[src/rtl/lightsaber_pwm.sv]
// -----------------------------------------------------------------------------
// lightsaber_pwm
//
// Three-channel (red/green/blue) PWM driver for the lightsaber LED.
//
// A colour/brightness update arrives over a valid/ready handshake and is held
// in shadow registers. The shadow is copied into the active duty registers
// only at a PWM frame boundary, or immediately while the PWM is disabled.
// This means a running frame never mixes two colours. The three PWM outputs
// share one prescaler and one phase counter, so they stay phase-aligned.
// All outputs are driven straight from flops, so they are glitch-free.
//
// Parameters
//   PRESCALE     clk cycles per PWM phase step, legal range 1..65535
//
// Ports
//   clk          system clock, all state updates on the rising edge
//   rst          asynchronous reset, active-high
//   en           PWM run enable; while low the counters are held at zero
//   col_valid    Ri/Gi/Bi/bright carry an update this cycle
//   col_ready    an update can be accepted (no update is pending)
//   Ri, Gi, Bi   8-bit channel colour values
//   bright       8-bit master brightness
//   pwm_r/g/b    registered PWM outputs
//   frame_start  one-cycle pulse on the first cycle of each new frame
// -----------------------------------------------------------------------------
module lightsaber_pwm #(
    parameter int unsigned PRESCALE = 4
) (
    input  logic       clk,
    input  logic       rst,
    input  logic       en,
    input  logic       col_valid,
    output logic       col_ready,
    input  logic [7:0] Ri,
    input  logic [7:0] Gi,
    input  logic [7:0] Bi,
    input  logic [7:0] bright,
    output logic       pwm_r,
    output logic       pwm_g,
    output logic       pwm_b,
    output logic       frame_start
);

    localparam logic [15:0] PRE_LAST   = 16'(PRESCALE - 32'd1);
    // The phase never reaches 255, so a duty of 255 stays high for the whole frame.
    localparam logic [7:0]  PHASE_LAST = 8'd254;

    // Scales a channel value by (bright + 1) / 256. bright = 255 returns the
    // channel value unchanged, and bright = 0 always returns zero.
    function automatic logic [7:0] scale_duty(input logic [7:0] c, input logic [7:0] b);
        logic [16:0] prod;
        prod = 17'(c) * (17'(b) + 17'd1);
        return 8'(prod >> 8);
    endfunction

    // Counter state
    logic [15:0] pre_q,   pre_d;
    logic [7:0]  phase_q, phase_d;

    // Shadow (staged update) and handshake state
    logic [7:0]  sh_r_q,      sh_r_d;
    logic [7:0]  sh_g_q,      sh_g_d;
    logic [7:0]  sh_b_q,      sh_b_d;
    logic [7:0]  sh_bright_q, sh_bright_d;
    logic        pending_q,   pending_d;
    logic        ready_q,     ready_d;

    // Active duties
    logic [7:0]  dr_q, dr_d;
    logic [7:0]  dg_q, dg_d;
    logic [7:0]  db_q, db_d;

    // Output flops
    logic        pwm_r_q, pwm_r_d;
    logic        pwm_g_q, pwm_g_d;
    logic        pwm_b_q, pwm_b_d;
    logic        frame_start_q, frame_start_d;

    // Event strobes
    logic        tick_s;
    logic        wrap_s;
    logic        accept_s;
    logic        xfer_s;

    // Decode the per-cycle events: prescaler tick, frame wrap, accept, transfer.
    always_comb begin
        tick_s   = en && (pre_q == PRE_LAST);
        wrap_s   = tick_s && (phase_q == PHASE_LAST);
        accept_s = col_valid && !pending_q;
        // While disabled there is no frame in progress, so a pending update
        // is committed right away. The first frame after en rises then uses it.
        xfer_s   = pending_q && (wrap_s || !en);
    end

    // Next state for the prescaler and the phase counter.
    always_comb begin
        pre_d   = pre_q;
        phase_d = phase_q;
        if (!en) begin
            pre_d   = 16'd0;
            phase_d = 8'd0;
        end else if (tick_s) begin
            pre_d = 16'd0;
            if (wrap_s) begin
                phase_d = 8'd0;
            end else begin
                phase_d = phase_q + 8'd1;
            end
        end else begin
            pre_d = pre_q + 16'd1;
        end
    end

    // Next state for the shadow registers and the pending/ready handshake.
    always_comb begin
        sh_r_d      = sh_r_q;
        sh_g_d      = sh_g_q;
        sh_b_d      = sh_b_q;
        sh_bright_d = sh_bright_q;
        pending_d   = pending_q;
        if (accept_s) begin
            sh_r_d      = Ri;
            sh_g_d      = Gi;
            sh_b_d      = Bi;
            sh_bright_d = bright;
            pending_d   = 1'b1;
        end else if (xfer_s) begin
            pending_d = 1'b0;
        end else begin
            pending_d = pending_q;
        end
        // Registered copy of !pending, so col_ready comes straight from a flop.
        ready_d = !pending_d;
    end

    // Next state for the active duties, which load from the scaled shadow on transfer.
    always_comb begin
        dr_d = dr_q;
        dg_d = dg_q;
        db_d = db_q;
        if (xfer_s) begin
            dr_d = scale_duty(sh_r_q, sh_bright_q);
            dg_d = scale_duty(sh_g_q, sh_bright_q);
            db_d = scale_duty(sh_b_q, sh_bright_q);
        end else begin
            dr_d = dr_q;
            dg_d = dg_q;
            db_d = db_q;
        end
    end

    // Next state for the PWM compare outputs and the frame-start pulse.
    always_comb begin
        pwm_r_d       = en && (phase_q < dr_q);
        pwm_g_d       = en && (phase_q < dg_q);
        pwm_b_d       = en && (phase_q < db_q);
        frame_start_d = wrap_s;
    end

    // State register for the whole block, with asynchronous reset.
    always_ff @(posedge clk or posedge rst) begin
        if (rst) begin
            pre_q         <= 16'd0;
            phase_q       <= 8'd0;
            sh_r_q        <= 8'd0;
            sh_g_q        <= 8'd0;
            sh_b_q        <= 8'd0;
            sh_bright_q   <= 8'd0;
            pending_q     <= 1'b0;
            ready_q       <= 1'b1;
            dr_q          <= 8'd0;
            dg_q          <= 8'd0;
            db_q          <= 8'd0;
            pwm_r_q       <= 1'b0;
            pwm_g_q       <= 1'b0;
            pwm_b_q       <= 1'b0;
            frame_start_q <= 1'b0;
        end else begin
            pre_q         <= pre_d;
            phase_q       <= phase_d;
            sh_r_q        <= sh_r_d;
            sh_g_q        <= sh_g_d;
            sh_b_q        <= sh_b_d;
            sh_bright_q   <= sh_bright_d;
            pending_q     <= pending_d;
            ready_q       <= ready_d;
            dr_q          <= dr_d;
            dg_q          <= dg_d;
            db_q          <= db_d;
            pwm_r_q       <= pwm_r_d;
            pwm_g_q       <= pwm_g_d;
            pwm_b_q       <= pwm_b_d;
            frame_start_q <= frame_start_d;
        end
    end

    assign col_ready   = ready_q;
    assign pwm_r       = pwm_r_q;
    assign pwm_g       = pwm_g_q;
    assign pwm_b       = pwm_b_q;
    assign frame_start = frame_start_q;

endmodule

[config.mk]
export PLATFORM = ihp-sg13g2
export DESIGN_NAME = lightsaber_pwm
export DESIGN_NICKNAME = d
export VERILOG_FILES = /design/src/rtl/lightsaber_pwm.sv
export SDC_FILE = /design/constraint.sdc
export NUM_CORES = 1
export LEC_CHECK = 0
export BUFFER_PORTS_ARGS = -buffer_cell sg13g2_buf_2
export CORE_ASPECT_RATIO = 1.1
export CORE_UTILIZATION = 66
export CTS_CLUSTER_SIZE = 7
export DETAILED_ROUTE_END_ITERATION = 8
export PLACE_DENSITY = 0.89
export SKIP_LAST_GASP = 1
export SYNTH_ARGS = -nofsm -noshare
export SYNTH_HDL_FRONTEND = slang
export SYNTH_SLANG_ARGS = --single-unit
[constraint.sdc]
create_clock -name clk -period 3.6 [get_ports clk]
set_input_delay 0 -clock clk [delete_from_list [all_inputs] [get_ports clk]]
set_output_delay 0 -clock clk [all_outputs]
set_load 0.05 [all_outputs]
# After elaboration in Yosys (flattened, before gate mapping)
# Cells that the tools add are included.
[totals] ff_bits=86 inputBits=36 out_inout_bits=5 word_cells=45
[classes] add_sub_neg=3 n_mul=3 order_cmp=3 n_eq_ne=3 n_mux=7 n_reduce_logical=11
[ops] op="multiplier 8 x 17 -> 16 bit" n=2
[ops] op="2-to-1 mux 16 bit" n=2
[ops] op="< comparator 8 bit" n=3
[ops] op="2-to-1 mux 8 bit" n=3
[ops] op="adder 16 x 1 -> 16 bit (second input constant)" n=1
[ops] op="equality test 16 x 2 -> 1 bit (second input constant)" n=1
[ops] op="multiplier 8 x 9 -> 16 bit" n=1
[ops] op="adder 8 x 1 -> 9 bit (second input constant)" n=1
[ops] op="adder 8 x 1 -> 8 bit (second input constant)" n=1
[ops] op="equality test 8 bit (second input constant)" n=1
[ops] op="logical AND 1 bit" n=7
[ops] op="zero test 1 bit" n=3
[ops] op="2-to-1 mux 1 bit" n=2
[ops] op="!= test 2 x 1 -> 1 bit (second input constant)" n=1
[ops] op="logical OR 1 bit" n=1

# Depth between registers and ports, before layout
# Gate-level depths: netlist (run 1).
[depth] word_depth=8 mapped_depth=25 ltp_nobuf=18

# Worst setup path after synthesis (run 1)
# OpenSTA, ideal clock, no wires.
[synth_timing] path_kind="register to register" from="register sh_bright_q[3]" to="register dg_q[7]" setup_ps=122 arrival_ps=2685 required_ps=3478 setup_slack_ps=794 path_stages_with_launch=24 path_buffers=6 period_less_slack_ps=2806 path_cell_list="dfrbpq_1 buf_8 and4_1 buf_8 buf_16 xnor2_1 buf_8 buf_8 a221oi_1 nor4_2 xnor2_1 xnor2_1 xnor2_1 a22oi_1 buf_4 a221oi_1 nor3_1 a221oi_1 a21o_1 o21ai_1 a21oi_2 nand2b_2 a21oi_1 mux2_1"
[synth_via] elab_chain_cells=2
[synth_lines] item="start: declaration" line="65" rtl="logic [7:0] sh_bright_q, sh_bright_d;"
[synth_lines] item="start signal: assignment" line="185" rtl="sh_bright_q <= sh_bright_d;"
[synth_lines] item="adder 8 x 1 -> 9 bit" line="53" rtl="prod = 17'(c) * (17'(b) + 17'd1);"
[synth_lines] item="multiplier 8 x 17 -> 16 bit" line="53"
[synth_lines] item="end signal: assignment" line="189" rtl="dg_q <= dg_d;"
[synth_lines] item="end: declaration" line="71" rtl="logic [7:0] dg_q, dg_d;"
# Every way passes these cells.
# A chain may end at the register's enable or synchronous reset.

# Worst setup path after layout (run 1)
[layout_timing] from="register sh_bright_q[2]" to="register dr_q[6]"
[layout_via] elab_chain_cells=2
[layout_lines] item="adder 8 x 1 -> 9 bit" line="53"
[layout_lines] item="multiplier 8 x 17 -> 16 bit" line="53"
[layout_lines] item="end signal: assignment" line="188" rtl="dr_q <= dr_d;"
[layout_lines] item="end: declaration" line="70" rtl="logic [7:0] dr_q, dr_d;"
# Every way passes these cells.

==> results of run 1 <==
## what timing repair did
action / CTS / global route
gates resized for setup: 0 / 21
hold buffers: 33 / 0
setup endpoints to repair: 0 / 11
setup buffers: 0 / 43
endpoints found under the hold margin: 36 / 0
## critical path, stage by stage (launching register included)
cell      delay, ns
dfrbpq_1       0.23
buf_1          0.14
and4_2         0.28
buf_2          0.16
nand3_1        0.10
buf_1          0.18
buf_1          0.16
a21o_1         0.16
a21oi_1        0.13
or2_1          0.13
xnor2_1        0.17
xnor2_1        0.17
o21ai_1        0.12
nand2_1        0.14
a221oi_1       0.18
a221oi_1       0.14
nor2_1         0.15
a21oi_2        0.11
o21ai_1        0.14
a21oi_2        0.09
xnor2_1        0.11
o21ai_1        0.08
## synth_stat cells (60+ instances only)
| library cell | count | area share |
|---|---|---|
| nand2b_1 | 67 | 0.023 |
| inv_1 | 60 | 0.013 |
| nor2_1 | 203 | 0.057 |
| dfrbpq_1 | 86 | 0.16 |
| buf_1 | 169 | 0.047 |
| a21oi_1 | 203 | 0.071 |
| a221oi_1 | 63 | 0.035 |
| a21o_1 | 66 | 0.032 |
| o21ai_1 | 272 | 0.095 |
| xnor2_1 | 130 | 0.073 |
| buf_2 | 76 | 0.027 |
| nand2_1 | 282 | 0.079 |
| nand3_1 | 104 | 0.036 |
| a22oi_1 | 69 | 0.029 |
## power by group
| part | internal (mW) | switching (mW) |
|---|---|---|
| Combinational | 1.94 | 2.94 |
| Sequential | 1.56 | 0.135 |
| Clock | 0.674 | 0.355 |
## final timing paths
| path | from | to | cells past startpoint |
|---|---|---|---|
| worst max register to register | sh_bright_q[2] | dr_q[6] | 21 |
| max in group asynchronous | rst | sh_b_q[7] | 6 |
| min in group clk | col_valid | sh_bright_q[2] | 3 |
| worst min-delay path | rst | pre_q[10] | 2 |
| worst max-delay path | sh_bright_q[2] | dr_q[6] | 21 |
| worst min register to register | dr_q[4] | dr_q[4] | 2 |
## layer usage
layer   share of wire  wire length (um)  track usage  up-vias
Metal2           0.44             27900        0.383     7809
Metal5         0.0089               565      0.00152        -
Metal3           0.41             25800        0.218     1477
Metal4           0.14              9190       0.0187       73
Metal1              -                 -            -     8173
## sequential cells by signal (all words and copies together) (netlist names), 8 cells and up
name,flops
sh_r_q,8
dg_q,8
sh_g_q,8
phase_q,8
pre_q,16
dr_q,8
db_q,8
sh_b_q,8
sh_bright_q,8
## stage by stage
stage	setup TNS, ns	instance area (um2)	cells	utilization
after global placement	0	25400	2308	0.661
after global routing	-0.183	27200	2411	0.706
after floorplan	0	25900	2297	-
after CTS	0	26800	2368	0.695
after detailed placement	0	25400	2308	0.661
final	0	27200	2411	0.706
## cell type report
cell class | count | area, um2
fillers | 1889 | 11300
repair buffers | 373 | 3170
clock inverters | 10 | 54.4
multi-input cells | 1863 | 18700
inverters | 62 | 341
flip-flops and latches | 86 | 4210
clock buffers | 17 | 749
## placed cells by master (no fill, tap or decap), drive strengths merged, types with 69 or more instances in the layout
| cell type | n |
|---|---|
| a22oi | 69 |
| nand3 | 104 |
| dfrbpq | 86 |
| o21ai | 272 |
| nor2 | 206 |
| a21oi | 211 |
| nand2 | 288 |
| buf | 357 |
| xnor2 | 130 |
| inv | 72 |
| nand2b | 69 |
## kinds of logic after synthesis
logic type,share of synthesized area
flip-flops,0.162
multiplexers,0.0273
AO/OA/AOI/OAI,0.267
XOR/XNOR,0.104
AND/OR/NAND/NOR,0.320
buffers and inverters,0.119
==> flow_summary_export.csv, run 1 <==
group,metric,value,unit
status,status,"finished, violations left",
status,violations,"fanout limit",
route,ant_nets,0,
global_routing,antenna_found_initial,0,
finish,drive_above_1_share,0.0531,
cts,cts_sinks,86,
synthesis,synth_area,25900,um2
route,drc,0,
global_routing,grt_pass1_wl,99200,um
global_routing,grt_max_degree,17,
route,drt_iter0_drc,1865,
global_routing,grt_pass1_vias,15500,
sta,worst_pin_slew,0.474,ns
sta,period_share,0.947,
setup_path,crit_arrival,3.58,ns
setup_path,critical_path_class,"reg -> reg",
sta,period_minus_slack,3.41,ns
placed_design,hpwl,49000,um
sta,slew_headroom,0.811,
run,max_cap_viol_count,0,
synthesis,synth-seq-area-share,0.162,
placed_design,dp_worst_setup_slack,0.158,ns
cts,root_buffer,"buf_8",
floorplan,tap-cell-count,0,
global_routing,grt_usage,0.150,
sta,skew,0.00406,ns
route,finalWirelength,63500,um
floorplan,die_h,243,um
synthesis,synth_ff_type,"dfrbpq_1",
cts,cts_buffer_depth,2,
cts,clk_latency,0.30,ns
cts,cts_tree,"done",
sta,setup_ws,0.191,ns
sta,grt_setup_unrepaired,"true",
pwr,p_total,7.61,mW
cts,cts_made_buffers,17,
floorplan,io_pins,41,
sta,finalHoldViolCount,0,
floorplan,die_x,224,um
synthesis,synth_nets,2333,
floorplan,dieArea,54400,um2
placed_design,port_buffers,40,
route,wl_per_cell,26.3,um
pwr,ir_drop,0.00865,V
finish,n_antenna_cell,0,
setup_path,reg2reg_slack,0.19,ns
sta,max_freq,0.293,GHz
finish,area_growth,4.86,%
setup_path,path_max_fanout,8,
synthesis,syn_avg_cell_area,11.3,um2
setup_path,worstPathRequired,3.77,ns
pwr,power.density,280,nW/um2
floorplan,core,38500,um2
route,drt-pass1-iter-count,5,
setup_path,start_kind,"flip-flop",
floorplan,floorplan.initialDensity,0.674,
synthesis,synthCells,2297,
route,vias_per_cell,7.27,
synthesis,synth-seq-cells,86,
sta,drv_slew,0,
finish,nNetsFinal,2439,
pwr,cellLeakagePower,868,nW
route,num_vias,17500,
hold_path,hp-class,"in -> async",
synthesis,ys_types,38,
cts,htreeDepth,4,
sta,holdWs,0.0282,ns
synthesis,ys_warn_count,1,
sta,setup_violations,0,
cts,clkTransAtPathRegs,0.03,ns
placed_design,gp_congestion,0.555,
setup_path,cp-end-kind,"flip-flop",
global_routing,grt_overflow_total,0,
floorplan,rows,54,
sta,drv_fanout,1,
Power figures use the tool's default switching activity.
==> inputs of run 2 (changes only) <==
Settings changed: ABC_AREA set to 1, CORE_UTILIZATION 66 to 65, PLACE_DENSITY 0.89 to 0.88.
==> run 2 against run 1 <==
Effect of this change: the run still ends with fanout limit unresolved; clock skew up 0.0038 ns; final area is 23% lower; die area down 20%; synthesized cell count is 21% lower; non-clock buffer count down 224; worst hold slack better by 0.22 ns.
==> flow_summary_export.csv, run 2 <==
group,metric,value,unit
status,status,"finished, violations left",
status,violations,"fanout limit",
sta,period_share,0.937,
floorplan,rows,47,
floorplan,tap-cell-count,0,
setup_path,start_kind,"flip-flop",
synthesis,syn_avg_cell_area,10.9,um2
sta,setup_violations,0,
finish,n_antenna_cell,0,
cts,cts_setup_buffers,0,
synthesis,synthTopCellsByCount,"nand2_1 (386), nor2_1 (205), inv_1 (194)",
setup_path,critical_path_class,"reg -> reg",
cts,cts_sinks,86,
cts,root_buffer,"buf_8",
global_routing,grt_pass1_wl,64400,um
cts,clkTransAtPathRegs,0.03,ns
synthesis,ys_types,35,
route,vias_per_cell,6.18,
setup_path,critical-path-max-stage-delay,0.26,ns
cts,cts_hold_buf,35,
hold_path,min_from,"Bi[3]",
floorplan,dieArea,43700,um2
cts,cts_buffer_depth,2,
setup_path,r2r-end,"dg_q[6]",
route,ant_nets,0,
sta,grt_setup_unrepaired,"false",
synthesis,synth_top_area_frac,0.214,
run,max_cap_viol_count,0,
setup_path,cp-end-kind,"flip-flop",
setup_path,crit_arrival,3.55,ns
synthesis,synth_nets,1841,
setup_path,path_cells,"nand2_2 -> nor3_2 -> nand3_1 -> buf_1 -> nand2_2 -> buf_1 -> nor2_1 -> nand2_1 -> nor2b_1 -> xor2_1 -> xor2_1 -> xor2_1 -> xor2_1 -> xnor2_1 -> xor2_1 -> nand2_1 -> nand3_1 -> nand2_2 -> nand3_1 -> nand3_1 -> nand3_1 -> nand2_1",
cts,cts-resized-gates,0,
cts,cts_tree,"done",
route,drt_iter0_drc,838,
finish,nNetsFinal,1934,
sta,finalHoldViolCount,0,
global_routing,grt_pass1_vias,10900,
route,drc,0,
global_routing,antenna_found_initial,0,
synthesis,synth-seq-area-share,0.214,
route,wl_per_cell,20.9,um
synthesis,synthCells,1805,
synthesis,ys_warn_count,1,
sta,period_minus_slack,3.37,ns
floorplan,floorplan.initialDensity,0.670,
setup_path,worstPathRequired,3.78,ns
route,drt-pass1-iter-count,5,
finish,final_common_cell,"nand2_1",
floorplan,die_h,217,um
finish,drive_above_1_share,0.0850,
synthesis,yosys.area.top_type,"dfrbpq_1",
finish,final_cell_mix,"nand2_1 (386), nor2_1 (205), inv_1 (204), nand3_1 (193), a21oi_1 (107)",
hold_path,min_path_cells,4,
global_routing,grt_overflow_total,0,
setup_path,cpMaxStageDelayCell,"dfrbpq_1",
setup_path,reg2reg_slack,0.23,ns
placed_design,hpwl,31400,um
setup_path,path_max_fanout,8,
setup_path,timing.rr.start,"sh_bright_q[1]",
sta,setup_tns,0,ns
setup_path,ff2ff_path_depth,22,
synthesis,synth_area,19700,um2
sta,slew_headroom,0.815,
synthesis,yosys-top-cells-area,"dfrbpq_1 (21%), nand2_1 (14%), nand3_1 (8.9%), nor2_1 (7.6%), xnor2_1 (6.9%)",
finish,largest_register,"pre_q",
hold_path,holdPathEnd,"sh_b_q[3]",
finish,nFillCells,1473,
finish,largest_reg_flops,16,
finish,area_growth,7.02,%
placed_design,gp_congestion,0.528,
floorplan,die_x,201,um
sta,drv_slew,0,
cts,clk_latency,0.30,ns
route,finalWirelength,39800,um
sta,worst_pin_slew,0.464,ns
floorplan,io_pins,41,
synthesis,synth-seq-cells,86,
floorplan,core,29300,um2
route,num_vias,11800,
global_routing,grt_usage,0.121,
global_routing,grt_max_degree,17,
sta,holdWs,0.252,ns
hold_path,hp-class,"in -> reg",
synthesis,synth_ff_type,"dfrbpq_1",
synthesis,synth_most_common_cell,"nand2_1",
placed_design,port_buffers,40,
cts,htreeDepth,4,
sta,skew,0.00790,ns
cts,cts_made_buffers,17,
sta,drv_fanout,1,
sta,max_freq,0.296,GHz
[run 2: cell families (layout without fill, tap and decap cells)]
logic type / Yosys count / in the layout / share of synthesized area
DFF: 86 / 86 / 0.214
muxes: 2 / 2 / 0.00185
buffers and inverters: 279 / 380 / 0.104
xor gates and xnor gates: 173 / 173 / 0.128
and+or+nand+nor: 1044 / 1044 / 0.440
AOI/OAI and AO/OA: 221 / 221 / 0.112
[run 2: stage by stage]
step | instance area (um2) | util | worst slack, ns | instances
after floorplan | 19700 | - | 0.911 | 1805
after global placement | 19700 | 0.670 | 0.548 | 1844
after detailed placement | 19700 | 0.670 | 0.412 | 1844
after CTS | 21000 | 0.717 | 0.269 | 1906
after global routing | 21000 | 0.717 | 0.00207 | 1906
final | 21000 | 0.717 | 0.226 | 1906
[run 2: how the worst max path moves through the flow]
stage | start | endpoint | slack (ns) | depth (start not counted)
after floorplan | sh_bright_q[1] | dg_q[6] | 0.91 | 28
after global placement | sh_bright_q[0] | dr_q[6] | 0.55 | 27
after detailed placement | sh_bright_q[1] | db_q[6] | 0.41 | 23
after CTS | sh_bright_q[1] | dg_q[7] | 0.27 | 22
after global routing | sh_bright_q[1] | dg_q[6] | 0.002 | 22
final | sh_bright_q[1] | dg_q[6] | 0.23 | 22
[run 2: per-layer routing]
layer | up-vias | GRT usage | wire [um]
Metal5 | - | 0 | 120
Metal4 | 14 | 0.0111 | 4020
Metal3 | 633 | 0.175 | 15300
Metal2 | 5124 | 0.312 | 20300
Metal1 | 6006 | - | -
[run 2: area by class of cell]
cell class / count / area, um2 / area share
Clock buffer: 17 / 749 / 0.0356
Clock inverter: 10 / 54.4 / 0.00259
Inverter: 204 / 1150 / 0.0547
Multi-Input combinational cell: 1440 / 13400 / 0.637
Sequential cell: 86 / 4210 / 0.200
Timing Repair Buffer: 149 / 1480 / 0.0701
[run 2: worst max-delay path, delay by kind of cell (launching register included)]
kind / cells / cell delay [ns]
XOR/XNOR: 6 / 1.01
AND/OR/NAND/NOR: 14 / 1.58
flip-flops: 1 / 0.26
buffers and inverters: 2 / 0.42
Power of run 2 is left out: the tool's default activity adds up to more than one toggle a clock period on the data nets, which glitch-free logic cannot reach.
==> inputs of run 3 (changes only) <==
Settings changed: CORE_ASPECT_RATIO 1.1 to not set.
==> run 3 against run 2 <==
Effect of this change: the flow still finishes with violations (fanout limit); non-clock buffer count up 1; count of clock-buffer cells in the layout is the same; via count rose by 0.25%; largest cell class unchanged; highest routed layer unchanged.
==> flow_summary_export.csv, run 3 (same netlist as run 2, synthesis figures left out) <==
group,metric,value,unit
status,status,"finished, violations left",
status,violations,"fanout limit",
global_routing,grt_overflow_total,0,
sta,drv_slew,0,
global_routing,grt_pass1_wl,65700,um
setup_path,worstPathRequired,3.78,ns
floorplan,die_h,209,um
floorplan,core,29500,um2
sta,slew_headroom,0.865,
finish,nNetsFinal,1935,
finish,final_cells,1907,
finish,drive_above_1_share,0.0855,
finish,largest_register,"pre_q",
route,finalWirelength,41300,um
setup_path,critical-path-max-stage-delay,0.25,ns
setup_path,crit_arrival,3.45,ns
global_routing,grt_max_degree,17,
setup_path,path_max_fanout,8,
placed_design,dp_worst_setup_slack,0.332,ns
floorplan,tap-cell-count,0,
floorplan,rows,45,
cts,cts_sinks,86,
route,drc,0,
sta,setup_tns,0,ns
global_routing,grt_usage,0.123,
sta,period_minus_slack,3.27,ns
finish,final_common_cell,"nand2_1",
placed_design,hpwl,32300,um
route,drt-pass1-iter-count,5,
finish,largest_reg_flops,16,
sta,period_share,0.908,
floorplan,io_pins,41,
setup_path,cpMaxStageDelayCell,"dfrbpq_1",
placed_design,port_buffers,40,
sta,setup_violations,0,
sta,max_freq,0.306,GHz
sta,setup_ws,0.331,ns
setup_path,start_kind,"flip-flop",
sta,finalHoldViolCount,0,
cts,clk_latency,0.30,ns
route,wl_metal2,20900,um
finish,area_growth,6.98,%
cts,clkTransAtPathRegs,0.03,ns
finish,final_cell_mix,"nand2_1 (386), nor2_1 (205), inv_1 (204), nand3_1 (193), a21oi_1 (107)",
cts,cts_made_buffers,17,
global_routing,grt_pass1_vias,10800,
setup_path,path_common_cell,"nand2_1",
setup_path,critical_path_class,"reg -> reg",
sta,grt_setup_unrepaired,"true",
cts,htreeDepth,4,
setup_path,cp-end-kind,"flip-flop",
sta,skew,0.0111,ns
route,dr_wl_metal4,3810,um
cts,cts_tree,"done",
route,wl_per_cell,21.7,um
hold_path,hp-class,"in -> reg",
cts,cts_buffer_depth,2,
setup_path,reg2reg_slack,0.33,ns
placed_design,dp_cells,1843,
run,max_cap_viol_count,0,
floorplan,die_x,209,um
route,num_vias,11800,
placed_design,gp_congestion,0.535,
finish,n_antenna_cell,0,
sta,worst_pin_slew,0.339,ns
floorplan,dieArea,43600,um2
route,wl_metal3,16500,um
global_routing,antenna_found_initial,0,
route,drt_iter0_drc,842,
route,ant_nets,0,
route,vias_per_cell,6.19,
floorplan,floorplan.initialDensity,0.667,
cts,root_buffer,"buf_8",
sta,drv_fanout,1,
finish,final_util,0.714,
==> run 3: cell count changes in the layout (fill, tap and decap cells not counted) <==
| cell | delta |
|---|---|
| buf_2 | +1 |
| buf_1 | +2 |
| dlygate4sd3_1 | -2 |
==> run 3: what timing repair did <==
item                                    in CTS  in global routing
endpoints found under the setup margin       0                  7
hold buffers                                33                  0
resized for setup                            0                  1
endpoints found under the hold margin       39                  0
setup buffers                                0                  4
==> run 3: cell type report <==
type	instances	area, um2
inverters	204	1150
flip-flops and latches	86	4210
multi-input cells	1440	13400
fillers	1495	8440
clock inverters	10	54.4
clock buffers	17	749
repair buffers	150	1470
==> run 3: layer usage <==
layer / vias up / share of wire / global-route usage
Metal1: 6002 / - / -
Metal2: 5172 / 0.51 / 0.321
Metal3: 610 / 0.40 / 0.178
Metal4: 23 / 0.092 / 0.00973
Metal5: - / 0.0032 / 0
==> run 3: worst paths after layout <==
path                                startpoint        endpoint  depth (start not counted)
worst max register to register  sh_bright_q[0]         dr_q[6]                         28
max in group asynchronous                  rst       pre_q[10]                          5
worst max-delay path            sh_bright_q[0]         dr_q[6]                         28
min in group asynchronous                  rst  sh_bright_q[2]                          2
worst min-delay path                 col_valid       pending_q                          3
worst min register to register        pre_q[0]        pre_q[0]                          1
==> run 3: through the flow <==
step	hold slack (ns)	instance area, um2
final	0.0797	21000
after global routing	0.0795	21000
after CTS	0.0442	21000
after detailed placement	0.179	19700
after global placement	0.177	19700
after floorplan	0.114	19700
==> run 3: worst max-delay path: cells and delay by family (launching register included) <==
kind / cells / cell delay (ns)
AND/OR/NAND/NOR: 21 / 1.67
XOR/XNOR: 3 / 0.61
buffers and inverters: 3 / 0.52
flip-flops: 1 / 0.25
AO/OA/AOI/OAI: 1 / 0.11
Power of run 3 is left out for the same reason.
